The PDK used here is ASAP7 with modified .lib files: the timing, capacitance and power values were changed, while the .lef, .gds and wire RC files are unchanged. All results below are for the modified .lib, and differ from what the original PDK gives.

$ cat src/rtl/pwm_reg_arbiter.sv
// pwm_reg_arbiter
//   Shares the single PWM register-file port between two requesters using
//   round-robin arbitration with a valid/ready handshake. Writes to PERIOD,
//   DUTY1 and DUTY2 (addr 1..3) can be held until the PWM period boundary so
//   the running waveform never sees a half-updated configuration.
// Ports
//   clk, rst                       clock, synchronous active-high reset
//   reqN_valid/we/addr/wdata       requester N transaction (N = 0, 1)
//   reqN_ready                     combinational grant, accept = valid && ready
//   reqN_rvalid/rdata              read return pulse and held read data
//   pwm_en, cycle_end              PWM running flag and period-boundary pulse
//   reg_wr_en/rd_en/addr/wr_data   registered register-block command
//   reg_rd_data                    register-block read data (cycle after rd_en)
//   busy                           a transaction is in flight
module pwm_reg_arbiter #(
  parameter int unsigned WIDTH    = 16,
  parameter int unsigned ADDR_W   = 4,
  parameter int unsigned SYNC_UPD = 1
) (
  input  logic              clk,
  input  logic              rst,
  input  logic              req0_valid,
  input  logic              req0_we,
  input  logic [ADDR_W-1:0] req0_addr,
  input  logic [WIDTH-1:0]  req0_wdata,
  output logic              req0_ready,
  output logic              req0_rvalid,
  output logic [WIDTH-1:0]  req0_rdata,
  input  logic              req1_valid,
  input  logic              req1_we,
  input  logic [ADDR_W-1:0] req1_addr,
  input  logic [WIDTH-1:0]  req1_wdata,
  output logic              req1_ready,
  output logic              req1_rvalid,
  output logic [WIDTH-1:0]  req1_rdata,
  input  logic              pwm_en,
  input  logic              cycle_end,
  output logic              reg_wr_en,
  output logic              reg_rd_en,
  output logic [ADDR_W-1:0] reg_addr,
  output logic [WIDTH-1:0]  reg_wr_data,
  input  logic [WIDTH-1:0]  reg_rd_data,
  output logic              busy
);

  typedef enum logic [2:0] {
    S_IDLE,
    S_ISSUE_WR,
    S_WAIT_SYNC,
    S_ISSUE_RD,
    S_RD_WAIT
  } state_e;

  state_e              state_q, state_d;
  logic                last_q, last_d;    // index of the requester granted last
  logic                owner_q, owner_d;  // requester owning the transaction in flight
  logic                reg_wr_en_q, reg_wr_en_d;
  logic                reg_rd_en_q, reg_rd_en_d;
  logic [ADDR_W-1:0]   reg_addr_q, reg_addr_d;
  logic [WIDTH-1:0]    reg_wr_data_q, reg_wr_data_d;
  logic                rvalid0_q, rvalid0_d;
  logic                rvalid1_q, rvalid1_d;
  logic [WIDTH-1:0]    rdata0_q, rdata0_d;
  logic [WIDTH-1:0]    rdata1_q, rdata1_d;

  logic                grant0, grant1;
  logic                sel_we;
  logic [ADDR_W-1:0]   sel_addr;
  logic [WIDTH-1:0]    sel_wdata;
  logic                sel_deferred;

  always_comb begin
    state_d       = state_q;
    last_d        = last_q;
    owner_d       = owner_q;
    reg_wr_en_d   = 1'b0;
    reg_rd_en_d   = 1'b0;
    reg_addr_d    = reg_addr_q;
    reg_wr_data_d = reg_wr_data_q;
    rvalid0_d     = 1'b0;
    rvalid1_d     = 1'b0;
    rdata0_d      = rdata0_q;
    rdata1_d      = rdata1_q;
    grant0        = 1'b0;
    grant1        = 1'b0;

    sel_we    = grant1 ? req1_we    : req0_we;
    sel_addr  = grant1 ? req1_addr  : req0_addr;
    sel_wdata = grant1 ? req1_wdata : req0_wdata;
    sel_deferred = 1'b0;

    case (state_q)
      S_IDLE: begin
        // Both valid: the one not granted last wins; otherwise the lone valid one.
        if (!rst) begin
          if (req0_valid && (!req1_valid || last_q)) grant0 = 1'b1;
          else if (req1_valid)                       grant1 = 1'b1;
        end
        sel_we    = grant1 ? req1_we    : req0_we;
        sel_addr  = grant1 ? req1_addr  : req0_addr;
        sel_wdata = grant1 ? req1_wdata : req0_wdata;
        sel_deferred = (SYNC_UPD != 0) && pwm_en &&
                       (sel_addr >= ADDR_W'(1)) && (sel_addr <= ADDR_W'(3));
        if (grant0 || grant1) begin
          owner_d       = grant1;
          last_d        = grant1;
          reg_addr_d    = sel_addr;
          reg_wr_data_d = sel_wdata;
          if (sel_we) begin
            if (sel_deferred) begin
              state_d = S_WAIT_SYNC;
            end else begin
              state_d     = S_ISSUE_WR;
              reg_wr_en_d = 1'b1;
            end
          end else begin
            state_d     = S_ISSUE_RD;
            reg_rd_en_d = 1'b1;
          end
        end
      end
      S_ISSUE_WR: state_d = S_IDLE;
      S_WAIT_SYNC: begin
        if (cycle_end || !pwm_en) begin
          state_d     = S_ISSUE_WR;
          reg_wr_en_d = 1'b1;
        end
      end
      S_ISSUE_RD: state_d = S_RD_WAIT;
      S_RD_WAIT: begin
        state_d = S_IDLE;
        if (owner_q) begin
          rdata1_d  = reg_rd_data;
          rvalid1_d = 1'b1;
        end else begin
          rdata0_d  = reg_rd_data;
          rvalid0_d = 1'b1;
        end
      end
      default: state_d = S_IDLE;
    endcase
  end

  always_ff @(posedge clk) begin
    if (rst) begin
      state_q       <= S_IDLE;
      last_q        <= 1'b1;  // req0 wins the first tie after reset
      owner_q       <= 1'b0;
      reg_wr_en_q   <= 1'b0;
      reg_rd_en_q   <= 1'b0;
      reg_addr_q    <= '0;
      reg_wr_data_q <= '0;
      rvalid0_q     <= 1'b0;
      rvalid1_q     <= 1'b0;
      rdata0_q      <= '0;
      rdata1_q      <= '0;
    end else begin
      state_q       <= state_d;
      last_q        <= last_d;
      owner_q       <= owner_d;
      reg_wr_en_q   <= reg_wr_en_d;
      reg_rd_en_q   <= reg_rd_en_d;
      reg_addr_q    <= reg_addr_d;
      reg_wr_data_q <= reg_wr_data_d;
      rvalid0_q     <= rvalid0_d;
      rvalid1_q     <= rvalid1_d;
      rdata0_q      <= rdata0_d;
      rdata1_q      <= rdata1_d;
    end
  end

  assign req0_ready  = grant0;
  assign req1_ready  = grant1;
  assign req0_rvalid = rvalid0_q;
  assign req1_rvalid = rvalid1_q;
  assign req0_rdata  = rdata0_q;
  assign req1_rdata  = rdata1_q;
  assign reg_wr_en   = reg_wr_en_q;
  assign reg_rd_en   = reg_rd_en_q;
  assign reg_addr    = reg_addr_q;
  assign reg_wr_data = reg_wr_data_q;
  assign busy        = (state_q != S_IDLE);

endmodule

$ cat config.mk
export PLATFORM = asap7
export DESIGN_NAME = pwm_reg_arbiter
export DESIGN_NICKNAME = d
export VERILOG_FILES = /design/src/rtl/pwm_reg_arbiter.sv
export SDC_FILE = /design/constraint.sdc
export NUM_CORES = 1
export LEC_CHECK = 0
export BUFFER_PORTS_ARGS = -buffer_cell BUFx2_ASAP7_75t_R
export CORE_AREA = 2.5 2.5 12.8 13
export CORNER = WC
export DETAILED_ROUTE_END_ITERATION = 16
export DIE_AREA = 0 0 15.3 15.5
export GPL_TIMING_DRIVEN = 1
export PLACE_DENSITY = 0.82
export SLEW_MARGIN = 30
export SYNTH_ARGS = -nofsm -noshare
export SYNTH_HDL_FRONTEND = slang
export SYNTH_SLANG_ARGS = --single-unit
export WC_NLDM_LIB_FILES = /design/modified/asap7sc7p5t_AO_RVT_SS_nldm_211120.lib /design/modified/asap7sc7p5t_INVBUF_RVT_SS_nldm_220122.lib /design/modified/asap7sc7p5t_OA_RVT_SS_nldm_211120.lib /design/modified/asap7sc7p5t_SIMPLE_RVT_SS_nldm_211120.lib /design/modified/asap7sc7p5t_SEQ_RVT_SS_nldm_220123.lib
$ cat constraint.sdc
# times in ps, capacitances in fF
create_clock -name clk -period 340 [get_ports clk]
set_input_delay 34 -clock clk [delete_from_list [all_inputs] [get_ports clk]]
set_output_delay 34 -clock clk [all_outputs]
set_load 1 [all_outputs]
$ cat asap7_excerpts/config.mk
# Excerpt of asap7/config.mk
# A value set with ?= is a default, which the design's own settings replace.
export DONT_USE_CELLS          = *x1p*_ASAP7* *xp*_ASAP7*
export DONT_USE_CELLS          += SDF* ICG*
export IO_PLACER_H             ?= M4
export IO_PLACER_V             ?= M5
export MIN_ROUTING_LAYER       ?= M2
export MIN_CLK_ROUTING_LAYER   ?= M4
export MAX_ROUTING_LAYER       ?= M7
$ cat asap7_excerpts/tech.lef
# Excerpt of asap7/lef/asap7_tech_1x_201209.lef
LAYER M2
  TYPE ROUTING ;
  DIRECTION HORIZONTAL ;
  WIDTH 0.018 ;
  PITCH 0.045 0.036 ;
END M2
LAYER M3
  TYPE ROUTING ;
  DIRECTION VERTICAL ;
  PITCH 0.036 ;
  WIDTH 0.018 ;
END M3
LAYER M4
  TYPE ROUTING ;
  DIRECTION HORIZONTAL ;
  PITCH 0.048 ;
  WIDTH 0.024 ;
END M4
LAYER M5
  TYPE ROUTING ;
  DIRECTION VERTICAL ;
  PITCH 0.048 ;
  WIDTH 0.024 ;
END M5
LAYER M6
  TYPE ROUTING ;
  DIRECTION HORIZONTAL ;
  PITCH 0.064 ;
  WIDTH 0.032 ;
END M6
LAYER M7
  TYPE ROUTING ;
  DIRECTION VERTICAL ;
  PITCH 0.064 ;
  WIDTH 0.032 ;
  TYPE ROUTING ;
  DIRECTION VERTICAL ;
END M7
# Excerpt of asap7/lef/asap7sc7p5t_28_R_1x_220121a.lef
SITE asap7sc7p5t
  CLASS CORE ;
  SIZE 0.054 BY 0.270 ;
END asap7sc7p5t
$ cat asap7_excerpts/setRC.tcl
# Excerpt of asap7/setRC.tcl
# kohm/um and fF/um, for estimates until the routed wires are extracted.
set_layer_rc -layer M2 -resistance 4.62311E-02 -capacitance 1.84542E-01
set_layer_rc -layer M3 -resistance 3.63251E-02 -capacitance 1.53955E-01
set_layer_rc -layer M4 -resistance 2.03083E-02 -capacitance 1.89434E-01
set_layer_rc -layer M5 -resistance 1.93005E-02 -capacitance 1.71593E-01
set_layer_rc -layer M6 -resistance 1.18619E-02 -capacitance 1.76146E-01
set_layer_rc -layer M7 -resistance 1.25311E-02 -capacitance 1.47030E-01
set_wire_rc -signal -resistance 3.23151E-02 -capacitance 1.73323E-01
set_wire_rc -clock -resistance 5.13971E-02 -capacitance 1.44549E-01
$ cat asap7_excerpts/modified/cells.lib
/* Modified .lib (not the original ASAP7 values) */
/* An excerpt, not the whole library; the values are the modified ones that the flow read. Cells:
   for some kinds of gate, the type with the most total area after synthesis of the first run. It
   also covers part of the worst setup path after synthesis of the first run. Delay tables are given
   for some arcs of that path, cut to the rows and columns near its slews and loads. Of an arc's
   conditions, only those that set its delay on the path are kept. Further tables are examples, with
   their first few index points only. Units and nominal conditions, the same in each file, are given
   once. Everything else is left out. */
/* /design/modified/asap7sc7p5t_AO_RVT_SS_nldm_211120.lib (modified) */
library (asap7sc7p5t_AO_RVT_SS_nldm_211120) {
  delay_model : table_lookup;
  capacitive_load_unit (1,ff);
  leakage_power_unit : "1pW";
  time_unit : "1ps";
  voltage_unit : "1V";
  input_threshold_pct_fall : 50;
  input_threshold_pct_rise : 50;
  nom_voltage : 0.63;
  output_threshold_pct_fall : 50;
  output_threshold_pct_rise : 50;
  slew_lower_threshold_pct_fall : 10;
  slew_lower_threshold_pct_rise : 10;
  slew_upper_threshold_pct_fall : 90;
  slew_upper_threshold_pct_rise : 90;
  lu_table_template (delay_template_7x7_x1) {
    variable_1 : input_net_transition;
    variable_2 : total_output_net_capacitance;
  }
  cell (AO211x2_ASAP7_75t_R) {
    area : 0.23328;
    leakage_power () {
      value : 1960.76;
    }
    pin (Y) {
      direction : output;
      function : "(A1 * A2) + (B) + (C)";
      timing () {
        related_pin : "A1";
        timing_sense : positive_unate;
        timing_type : combinational;
        cell_rise (delay_template_7x7_x1) {
          index_1 ("5, 10");
          index_2 ("1.44, 2.88");
          values ( \
            "22.0889, 25.6137", \
            "22.8986, 26.4214" \
          );
        }
      }
    }
    pin (A1) {
      direction : input;
      capacitance : 0.809802;
    }
    pin (A2) {
      direction : input;
      capacitance : 0.762219;
    }
    pin (B) {
      direction : input;
      capacitance : 0.737282;
    }
    pin (C) {
      direction : input;
      capacitance : 0.77542;
    }
  }
}
/* /design/modified/asap7sc7p5t_INVBUF_RVT_SS_nldm_220122.lib (modified) */
library (asap7sc7p5t_INVBUF_RVT_SS_nldm_211120) {
  lu_table_template (delay_template_7x7_x1) {
    variable_1 : input_net_transition;
    variable_2 : total_output_net_capacitance;
  }
  power_lut_template (power_template_7x7_x1) {
    variable_1 : input_transition_time;
    variable_2 : total_output_net_capacitance;
  }
  cell (BUFx2_ASAP7_75t_R) {
    area : 0.0729;
    leakage_power () {
      value : 999.527;
    }
    pin (Y) {
      direction : output;
      function : "A";
      timing () {
        related_pin : "A";
        timing_sense : positive_unate;
        timing_type : combinational;
        cell_fall (delay_template_7x7_x1) {
          index_1 ("10, 20");
          index_2 ("1.44, 2.88, 5.76");
          values ( \
            "23.1803, 26.8398, 33.0893", \
            "26.0371, 29.7095, 35.9507" \
          );
        }
      }
      internal_power () {
        related_pin : "A";
        rise_power (power_template_7x7_x1) {
          index_1 ("5, 10");
          index_2 ("1.44, 2.88, 5.76");
          values ( \
            "0.0890071, 0.0930611, 0.0962338", \
            "0.0877766, 0.0916949, 0.0949013" \
          );
        }
      }
    }
    pin (A) {
      direction : input;
      capacitance : 0.46598;
    }
  }
  cell (INVx1_ASAP7_75t_R) {
    area : 0.04374;
    leakage_power () {
      value : 275.792;
    }
    pin (Y) {
      direction : output;
      function : "!A";
      timing () {
        related_pin : "A";
        timing_sense : negative_unate;
        timing_type : combinational;
        cell_rise (delay_template_7x7_x1) {
          index_1 ("5, 10");
          index_2 ("0.72, 1.44, 2.88");
          values ( \
            "8.84307, 13.0147, 21.252", \
            "10.4179, 14.6183, 22.8651" \
          );
        }
      }
    }
    pin (A) {
      direction : input;
      capacitance : 0.590341;
    }
  }
}
/* /design/modified/asap7sc7p5t_OA_RVT_SS_nldm_211120.lib (modified) */
library (asap7sc7p5t_OA_RVT_SS_nldm_211120) {
  lu_table_template (delay_template_7x7_x1) {
    variable_1 : input_net_transition;
    variable_2 : total_output_net_capacitance;
  }
  power_lut_template (power_template_7x7_x1) {
    variable_1 : input_transition_time;
    variable_2 : total_output_net_capacitance;
  }
  cell (OA211x2_ASAP7_75t_R) {
    area : 0.11664;
    leakage_power () {
      value : 1077.47;
    }
    pin (Y) {
      direction : output;
      function : "(A1 * B * C) + (A2 * B * C)";
      timing () {
        related_pin : "B";
        timing_sense : positive_unate;
        timing_type : combinational;
        when : "(A1 * !A2 * C)";
        cell_rise (delay_template_7x7_x1) {
          index_1 ("5, 10, 20");
          index_2 ("1.44, 2.88");
          values ( \
            "36.9176, 43.088", \
            "38.246, 44.4423", \
            "40.7564, 46.9464" \
          );
        }
      }
      internal_power () {
        related_pin : "C";
        when : "(!A1 * A2 * B)";
        rise_power (power_template_7x7_x1) {
          index_1 ("5, 10, 20");
          index_2 ("1.44, 2.88");
          values ( \
            "0.0995008, 0.102108", \
            "0.0990329, 0.101648", \
            "0.0982091, 0.101032" \
          );
        }
      }
    }
    pin (A1) {
      direction : input;
      capacitance : 0.36654;
    }
    pin (A2) {
      direction : input;
      capacitance : 0.389936;
    }
    pin (B) {
      direction : input;
      capacitance : 0.295603;
    }
    pin (C) {
      direction : input;
      capacitance : 0.303876;
    }
  }
}
/* /design/modified/asap7sc7p5t_SIMPLE_RVT_SS_nldm_211120.lib (modified) */
library (asap7sc7p5t_SIMPLE_RVT_SS_nldm_211120) {
  lu_table_template (delay_template_7x7_x1) {
    variable_1 : input_net_transition;
    variable_2 : total_output_net_capacitance;
  }
  cell (AND2x2_ASAP7_75t_R) {
    area : 0.08748;
    leakage_power () {
      value : 1400.25;
    }
    pin (Y) {
      direction : output;
      function : "(A * B)";
      timing () {
        related_pin : "A";
        timing_sense : positive_unate;
        timing_type : combinational;
        cell_rise (delay_template_7x7_x1) {
          index_1 ("5, 10");
          index_2 ("1.44, 2.88");
          values ( \
            "15.8657, 19.0469", \
            "16.6652, 19.8449" \
          );
        }
      }
    }
    pin (A) {
      direction : input;
      capacitance : 0.384847;
    }
    pin (B) {
      direction : input;
      capacitance : 0.421734;
    }
  }
  cell (NAND2x1_ASAP7_75t_R) {
    area : 0.08748;
    leakage_power () {
      value : 591.542;
    }
    pin (Y) {
      direction : output;
      function : "(!A) + (!B)";
      timing () {
        related_pin : "A";
        timing_sense : negative_unate;
        timing_type : combinational;
        cell_fall (delay_template_7x7_x1) {
          index_1 ("10, 20, 40");
          index_2 ("0.72, 1.44");
          values ( \
            "8.30222, 10.5284", \
            "10.1311, 12.4933", \
            "12.6451, 15.4764" \
          );
        }
      }
    }
    pin (A) {
      direction : input;
      capacitance : 1.07288;
    }
    pin (B) {
      direction : input;
      capacitance : 1.07236;
    }
  }
  cell (NOR2x1_ASAP7_75t_R) {
    area : 0.08748;
    leakage_power () {
      value : 1054.97;
    }
    pin (Y) {
      direction : output;
      function : "(!A * !B)";
      timing () {
        related_pin : "A";
        timing_sense : negative_unate;
        timing_type : combinational;
        cell_rise (delay_template_7x7_x1) {
          index_1 ("5, 10");
          index_2 ("0.72, 1.44");
          values ( \
            "8.22737, 10.9709", \
            "9.19031, 11.9542" \
          );
        }
      }
    }
    pin (A) {
      direction : input;
      capacitance : 0.977813;
    }
    pin (B) {
      direction : input;
      capacitance : 0.99388;
    }
  }
  cell (OR3x1_ASAP7_75t_R) {
    area : 0.08748;
    leakage_power () {
      value : 829.201;
    }
    pin (Y) {
      direction : output;
      function : "(A) + (B) + (C)";
      timing () {
        related_pin : "C";
        timing_sense : positive_unate;
        timing_type : combinational;
        cell_fall (delay_template_7x7_x1) {
          index_1 ("5, 10, 20");
          index_2 ("0.72, 1.44, 2.88");
          values ( \
            "28.4682, 32.1141, 38.0752", \
            "29.2269, 32.8764, 38.8484", \
            "30.5513, 34.1951, 40.1539" \
          );
        }
      }
    }
    pin (A) {
      direction : input;
      capacitance : 0.455819;
    }
    pin (B) {
      direction : input;
      capacitance : 0.424049;
    }
    pin (C) {
      direction : input;
      capacitance : 0.424482;
    }
  }
}
/* /design/modified/asap7sc7p5t_SEQ_RVT_SS_nldm_220123.lib (modified) */
library (asap7sc7p5t_SEQ_RVT_SS_nldm_220123) {
  lu_table_template (delay_template_7x7) {
    variable_1 : input_net_transition;
    variable_2 : total_output_net_capacitance;
  }
  power_lut_template (passive_power_template_7x1) {
    variable_1 : input_transition_time;
  }
  cell (DFFHQNx1_ASAP7_75t_R) {
    area : 0.2916;
    leakage_power () {
      value : 1888.94;
    }
    pin (QN) {
      direction : output;
      function : "IQN";
      timing () {
        related_pin : "CLK";
        timing_sense : non_unate;
        timing_type : rising_edge;
        cell_rise (delay_template_7x7) {
          index_1 ("5, 10");
          index_2 ("0.72, 1.44, 2.88");
          values ( \
            "48.9144, 54.3396, 63.2232", \
            "50.1974, 55.6189, 64.5067" \
          );
        }
      }
    }
    pin (CLK) {
      direction : input;
      capacitance : 0.393041;
      internal_power () {
        when : "(!D * !QN)";
        fall_power (passive_power_template_7x1) {
          index_1 ("5, 10, 20");
          values ( \
            "0.442276, 0.440215, 0.4362" \
          );
        }
      }
    }
    pin (D) {
      direction : input;
      capacitance : 0.461759;
    }
    ff (IQN,IQNN) {
      clocked_on : "CLK";
      next_state : "!D";
    }
  }
}
(results with the modified .lib)
==> Cells and area after synthesis of the first run, for the excerpt's cell types <==
{ "synth_cells_by_type": {"columns": ["cell", "n", "area_um2"], "rows": [
  ["DFFHQNx1", 61, 17.788],
  ["OA211x2", 53, 6.182],
  ["BUFx2", 58, 4.228],
  ["AND2x2", 45, 3.937],
  ["NAND2x1", 36, 3.149],
  ["INVx1", 66, 2.887],
  ["OR3x1", 24, 2.100],
  ["NOR2x1", 4, 0.350],
  ["AO211x2", 1, 0.233],
  ["other types (15)", 42, 5.263],
  ["total", 390, 46.117]
]} }

==> Cell delays on the worst setup path before layout of the first run <==
No wires, ideal clock.
{ "synth_launch": {"path_type": "reg-to-reg", "launch_clock_arrival_ps": 0.0} }
{ "synth_arcs": {"columns": ["cell", "pins", "edges", "in_slew_ps", "fanout", "output_load_fF", "arc_delay_ps"], "rows": [
  ["DFFHQNx1", "CLK -> QN", "rise -> rise", 0.0, 1, 0.47, 45.7],
  ["BUFx2", "A -> Y", "rise -> rise", 17.2, 7, 4.45, 31.1],
  ["NAND2x1", "A -> Y", "rise -> fall", 29.5, 2, 0.85, 11.8],
  ["OR3x1", "C -> Y", "fall -> fall", 14.9, 1, 0.47, 28.6],
  ["BUFx2", "A -> Y", "fall -> fall", 10.9, 6, 4.69, 31.0],
  ["BUFx3", "A -> Y", "fall -> fall", 24.0, 10, 10.72, 38.8],
  ["NAND2x1", "B -> Y", "fall -> rise", 33.4, 1, 0.30, 12.3],
  ["OA211x2", "B -> Y", "rise -> rise", 13.5, 1, 0.47, 34.9],
  ["BUFx2", "A -> Y", "rise -> rise", 15.1, 1, 0.46, 19.4]
]} }
{ "synth_path_end": {"arrival_ps": 253.7, "required_time_ps": 320.9, "slack_ps": 67.2} }

(results with the modified .lib)
==> out/qor.csv, run 1 <==
metric;value;unit
Unique masters post-synth;24;
register bit total from synthesis;61;
CP arrival;279;ps
commonest cells after routing, fill and taps aside;BUFx2, INVx1, DFFHQNx1;
syn_nets;454;
Critical Path Start Type;flip-flop;
Max stage delay on crit path;88;ps
Worst Path Max Fanout;24;
Root Driver;BUFx2;
Die Area;237.2;sq um
TritonCTS clock tree;done;
Tightest Pin Transition;152.7;ps
dominant synthesized flop cell;DFFHQNx1;
Inserted Diodes;0;
pin count of the biggest net entering global routing;56;
Starting Density;0.4381;
reg-to-reg slack, setup;52;ps
Total GRT Usage;0.05410;
Num CTS Buffers;9;
status;finished, final reports clean;
fin crit period;313.1;ps
max_cap viols;0;
leakage power;412.2;nW
PortBufs;122;
dpl hpwl;830.8;um
Pint;0.0002443;W
critical path, cell by cell;OA211x2 > AND2x2 > BUFx2;
async set-or-reset flop fraction in the synthesized netlist;0;
Clock transition at path regs;39;ps
drt initial violations;94;
H-tree depth;3;
die height;15.50;um
Clock Latency Late Sink;70;ps
Setup Viol. Count Final;0;
detailed-route wire length;1090;um
Syn Area/Cell;0.1182;sq um
first-pass GRT wire length;1607;um
grt ovf;0;
total core area;105.3;sq um
PD cells;6158;mW/mm^2
Final Power;0.0003299;W
Final Slew Violations;0;
Logic pwr share;0.157;
share of cells above drive strength 1;0.5681;
DR vias;3271;
routed len/inst;1.996;um
io pins;123;
DR DRC count;0;
area delta synth->final;16.19;%
CTS Sinks;61;
Clock power frac;0.310;
f_max;3194;MHz
vias per cell;5.991;
Seq/Total Area, Yosys;0.3857;
gp weighted congestion;0.5219;
Crit. End Element;output port;
Final Hold Vio Count;0;
kind of critical path;reg -> out;
most common cell after layout, fill and taps aside;BUFx2;
Hold Crit Class;in -> reg;
yosys warns;1;
Slowest-stage cell, CP;OA211x2;
sequential share of power;0.533;
Switching Fraction;0.2583;
Core Rows;38;
Pre-Repair DR Iteration Count;4;
Peak VDD IR;2.069;mV
sw power;0.00008524;W
Worst Hold Slack;10.16;ps
Post-Synthesis Cells;390;
Max clock buf depth;2;
Routed Antenna Nets;0;
vias in the first global route;2986;
Final #Nets;529;
Max-slew headroom;0.5228;
DIE WIDTH;15.30;um
final critical-path share of the clock period;0.9208;
TNS Setup;0;ps
Clock Skews;6.147;ps
RSZ-0062 raised after global routing;no;
Worst EP required;306;ps
synthesized area;46.12;sq um
-- critical path: cells and delay by family, from the launching register on --
kind / cells / cell delay (ps)
and+or+nand+nor: 1 / 29
DFF: 1 / 68
AOI/OAI and AO/OA: 1 / 88
buffers and inverters: 1 / 23
-- sequential cells by signal, indices dropped and copies added, names as in the netlist --
register     count
req0_rdata      16
req0_rvalid      1
last_q           1
req1_rdata      16
state_q          3
reg_addr         4
req1_rvalid      1
owner_q          1
reg_wr_data     16
reg_wr_en        1
reg_rd_en        1
-- kinds of logic after synthesis --
family / count (synthesis) / share of synthesized area
simple gates: 117 / 0.2254
compound gates: 66 / 0.1691
flops: 61 / 0.3857
buf+inv: 146 / 0.2197
-- through the flow --
step | area [sq um] | std cells | worst slack [ps] | utilization
after detailed placement | 50.61 | 514 | 50.52 | 0.4807
after global routing | 53.58 | 546 | 8.882 | 0.5090
after global placement | 50.61 | 514 | 54.84 | 0.4807
final | 53.58 | 546 | 26.94 | 0.5090
after floorplan | 46.12 | 390 | 67.21 | -
after CTS | 52.78 | 535 | 21.35 | 0.5014
-- area by class of cell --
| class | count | area [sq um] |
|---|---|---|
| fillers | 542 | 51.69 |
| repair buffers | 143 | 10.61 |
| clock buffers | 13 | 1.618 |
| multi-input cells | 183 | 18.20 |
| flip-flops and latches | 61 | 17.79 |
| inverters | 67 | 2.960 |
| well taps | 76 | 2.216 |
| clock inverters | 3 | 0.1895 |
-- power by group through the flow --
stage               logic (W)  clock network, W  registers [W]
floorplan           0.0000428                 0       0.000182
global placement    0.0000493                 0       0.000182
detailed placement  0.0000501                 0       0.000182
CTS                 0.0000509          0.000104       0.000176
global route        0.0000554          0.000111       0.000176
finish              0.0000517          0.000102       0.000176
-- final timing paths --
path                   start         end  depth (start not counted)
setup reg to reg  state_q[2]     owner_q                          5
setup / recovery      last_q  req1_ready                          3
hold / removal       req0_we   reg_rd_en                          4
hold reg to reg   state_q[0]  state_q[2]                          2
-- routing by layer --
layer,track usage,vias to the layer above,wire length [um]
M6,0,0,0
M3,0.07976,233,409
M1,-,1338,-
M4,0.06236,57,231
M7,0,-,0
M5,0.02226,2,59
M2,0.1092,1641,389
-- cells in the mapped netlist, types with 2 or more instances --
cell type / number / area [sq um]
OR4x1: 2 / 0.2041
BUFx3: 2 / 0.1750
INVx1: 66 / 2.887
DFFHQNx1: 61 / 17.79
NAND2x1: 36 / 3.149
AND4x1: 2 / 0.2041
OA21x2: 7 / 0.7144
NOR2x1: 4 / 0.3499
AND2x2: 45 / 3.937
OA211x2: 53 / 6.182
BUFx6f: 19 / 2.770
BUFx2: 58 / 4.228
OR3x1: 24 / 2.100
-- repair_timing --
action                    CTS  global route
hold endpoints to repair    7            16
resized for setup           0             0
hold buffers                5            11
setup buffers               0             0
Power figures use the tool's default switching activity.
==> run 2: changes to the inputs <==
CORE_AREA = 2.5 2.5 12.1 12.3   (was 2.5 2.5 12.8 13)
DIE_AREA = 0 0 14.6 14.8   (was 0 0 15.3 15.5)
PLACE_DENSITY = 0.9   (was 0.82)
(results with the modified .lib)
==> run 2 against run 1 <==
Count of clock-buffer cells in the layout shrank 1. Clock power shrank 5%. Largest cell class unchanged. Sequential power is essentially flat. Hold slack lost 1.7 ps. Maximum frequency grew 0.46%. Final cell count shrank 3.3%. Critical path type unchanged. Register-to-register slack gained 13 ps. Critical endpoint unchanged. Via count shrank 3.2%.
==> out/qor.csv, run 2 (synthesis gave the netlist of run 1 again) <==
metric;value;unit
Worst Path Max Fanout;24;
drt initial violations;48;
CTS Sinks;61;
max_cap viols;0;
Total GRT Usage;0.05839;
area delta synth->final;13.59;%
Max clock buf depth;2;
total core area;90.32;sq um
Core Rows;35;
post-route insts no fill;528;
dpl hpwl;828.5;um
Inserted Diodes;0;
gp weighted congestion;0.5385;
Clock transition at path regs;36;ps
Final Slew Violations;0;
Hold Crit Class;in -> reg;
Final Power;0.0003227;W
fin util;0.5800;
most common cell after layout, fill and taps aside;BUFx2;
leakage power;404.3;nW
PD cells;6161;mW/mm^2
Num CTS Buffers;9;
pin count of the biggest net entering global routing;38;
Routed Antenna Nets;0;
routed len/inst;1.987;um
detailed-route wire length;1049;um
DR vias;3166;
Critical Path Start Type;flip-flop;
TritonCTS clock tree;done;
DIE WIDTH;14.60;um
Peak VDD IR;1.932;mV
H-tree depth;3;
CP arrival;278;ps
commonest cells after routing, fill and taps aside;BUFx2, INVx1, DFFHQNx1;
final critical-path share of the clock period;0.9166;
Clock Latency Late Sink;69;ps
Clock Skews;5.689;ps
Tightest Pin Transition;174.8;ps
Min-Delay Path Depth;3;
Die Area;216.1;sq um
Crit. End Element;output port;
Final Hold Vio Count;0;
Setup Viol. Count Final;0;
Pre-Repair DR Iteration Count;4;
fin crit period;311.6;ps
f_max;3209;MHz
Worst EP required;306;ps
status;finished, final reports clean;
Worst R2R Path Depth;4;
grt ovf;0;
DR DRC count;0;
Placed Cells incl. Taps;507;
die height;14.80;um
PortBufs;122;
kind of critical path;reg -> out;
Starting Density;0.5106;
share of cells above drive strength 1;0.5568;
vias per cell;5.996;
Max-slew headroom;0.4536;
RSZ-0062 raised after global routing;no;
vias in the first global route;3103;
io pins;123;
Area after DPL;50.34;sq um
post-route cell area;52.39;sq um
Gates resized, CTS repair;0;
TNS Setup;0;ps
first-pass GRT wire length;1587;um
Fillers;457;
Root Driver;BUFx2;
Final #Nets;517;
[run 2: cell types whose count changed in the layout (fill, tap and decap cells not counted), sizes merged]
cell | before | now
BUF | 156 | 143
INV | 70 | 71
[run 2: routing by layer]
metal,vias to the layer above,wire [um],track usage
M7,-,0,0
M6,0,0,0
M5,0,83,0.02834
M4,60,209,0.05820
M3,246,391,0.09106
M2,1546,363,0.1150
M1,1314,-,-
[run 2: per-stage QoR]
step / hold slack [ps] / setup WS (ps)
5_1_grt: 1.325 / 12.44
6_report: 8.438 / 28.36
4_1_cts: 5.558 / 23.77
3_3_place_gp: 61.68 / 31.71
2_1_floorplan: 41.44 / 67.21
3_5_place_dp: 61.85 / 24.38
[run 2: cell type report]
| type | count | area (sq um) | share of cell area |
|---|---|---|---|
| clock inverters | 4 | 0.2333 | 0.004453 |
| well taps | 70 | 2.041 | 0.03896 |
| inverters | 67 | 2.960 | 0.05650 |
| clock buffers | 12 | 1.443 | 0.02755 |
| multi-input cells | 183 | 18.20 | 0.3473 |
| repair buffers | 131 | 9.725 | 0.1856 |
| flip-flops and latches | 61 | 17.79 | 0.3395 |
[run 2: worst max-delay path, cell delays in order, from the launching register on]
cell	delay, ps
DFFHQNx1	68
OA211x2	87
AND2x2	29
BUFx2	23
[run 2: path summary, 6_finish.rpt]
kind                                 start          end  slack, ps
worst max-delay path                last_q   req1_ready         28
worst min-delay path                   rst  req1_rvalid          8
worst max register to register  state_q[0]  reg_addr[2]         64
worst min register to register  state_q[0]   state_q[2]         76
[run 2: where the power goes]
| group | total (W) | internal [W] | switching [W] |
|---|---|---|---|
| Combinational | 0.0000499 | 0.0000265 | 0.0000231 |
| Sequential | 0.000176 | 0.000173 | 0.00000272 |
| Clock | 0.0000969 | 0.0000390 | 0.0000579 |
[run 2: what timing repair did]
item                      in CTS  in global routing
hold buffers                   5                  0
setup buffers                  0                  0
hold endpoints to repair       6                  0
==> run 3: changes to the inputs <==
GPL_TIMING_DRIVEN = 0   (was 1)
(results with the modified .lib)
==> run 3 against run 2 <==
Utilization rose by 7.5 points. Critical path depth rose by 1. Die area did not move. Clock power fell by 2%. Sequential share of layout area fell by 3.9 points. Combinational power rose by 25%. Cell area rose by 13%. Maximum frequency rose by 0.77%. Final cell count rose by 15%. Clock skew rose by 0.67 ps. Hold slack improved by 3.0 ps. Via count rose by 15%. Critical endpoint unchanged. Highest routed layer unchanged.
==> out/qor.csv, run 3 (synthesis gave the netlist of run 1 again) <==
metric;value;unit
CTS Sinks;61;
Hold Crit Class;in -> reg;
PD cells;5633;mW/mm^2
io pins;123;
TNS Setup;0;ps
Final Power;0.0003331;W
leakage power;500.8;nW
Root Driver;BUFx2;
Max clock buf depth;2;
routed len/inst;1.929;um
Clock Latency Late Sink;70;ps
most common cell after layout, fill and taps aside;BUFx2;
share of cells above drive strength 1;0.6206;
status;finished, final reports clean;
Final Hold Vio Count;0;
Setup Viol. Count Final;0;
DR DRC count;0;
CP arrival;275;ps
Crit. End Element;output port;
Starting Density;0.5106;
Total GRT Usage;0.06452;
total core area;90.32;sq um
Critical Path Start Type;flip-flop;
Clock Skews;6.359;ps
Routed Antenna Nets;0;
Worst EP required;306;ps
RSZ-0062 raised after global routing;no;
Core Rows;35;
Clock transition at path regs;36;ps
vias in the first global route;3384;
detailed-route wire length;1167;um
vias per cell;5.995;
Max-slew headroom;0.8184;
final critical-path share of the clock period;0.9095;
kind of critical path;reg -> out;
grt ovf;0;
Final #Nets;594;
post-route insts no fill;605;
max_cap viols;0;
Peak VDD IR;1.796;mV
post-CTS setup buffers;0;
drt initial violations;89;
Tightest Pin Transition;58.11;ps
commonest cells after routing, fill and taps aside;BUFx2, INVx1, DFFHQNx1;
pin count of the biggest net entering global routing;13;
Inserted Diodes;0;
TritonCTS clock tree;done;
DIE WIDTH;14.60;um
dpl hpwl;957.5;um
Worst Path Max Fanout;10;
Final Slew Violations;0;
PortBufs;121;
DR vias;3627;
die height;14.80;um
Num CTS Buffers;9;
Pre-Repair DR Iteration Count;4;
area delta synth->final;28.23;%
first-pass GRT wire length;1736;um
f_max;3234;MHz
gp weighted congestion;0.5425;
Placed Cells incl. Taps;581;
Die Area;216.1;sq um
Fillers;452;
fin crit period;309.2;ps
H-tree depth;3;
## run 3: power by group
group	internal (W)	switching [W]
clock	0.0000344	0.0000606
sequential	0.000173	0.00000268
combinational	0.0000348	0.0000271
total	0.000242	0.0000904
## run 3: area by class of cell
| type | instances | area (sq um) | area share |
|---|---|---|---|
| well taps | 70 | 2.041 | 0.03452 |
| clock buffers | 11 | 1.181 | 0.01997 |
| flip-flops and latches | 61 | 17.79 | 0.3008 |
| inverters | 67 | 2.960 | 0.05005 |
| plain buffers | 79 | 7.173 | 0.1213 |
| repair buffers | 129 | 9.404 | 0.1590 |
| clock inverters | 5 | 0.3937 | 0.006657 |
| multi-input cells | 183 | 18.20 | 0.3077 |
## run 3: worst max-delay path, cell delays in order (launching register included)
cell      delay, ps
DFFHQNx1         70
OA211x2          65
BUFx6f           31
AND2x2           17
BUFx2            23
## run 3: metrics by stage
stage	worst slack (ps)	hold slack [ps]	area [sq um]	util
CTS	26.34	0.3884	59.06	0.6539
global route	17.65	6.062	59.14	0.6547
detailed placement	51.78	50.36	56.98	0.6308
global placement	53.61	50.41	56.98	0.6308
finish	30.76	11.40	59.14	0.6547
floorplan	67.21	41.44	46.12	-
## run 3: timing repair
action,4_1_cts,5_1_grt
hold buffers,7,1
resized for setup,0,0
hold endpoints to repair,6,1
## run 3: metal layers
layer,global-route usage,up-vias,wire [um]
M6,0,0,0
M1,-,1468,-
M3,0.1099,270,454
M2,0.1202,1822,401
M7,0,-,0
M4,0.05985,67,223
M5,0.03155,0,89
## run 3: worst paths after layout
path	startpoint	end	slack (ps)	cells after the start
worst max-delay path	last_q	req1_ready	31	4
worst min-delay path	req0_we	reg_rd_en	11	4
worst max register to register	state_q[1]	reg_addr[2]	46	7
worst min register to register	state_q[0]	state_q[2]	71	2
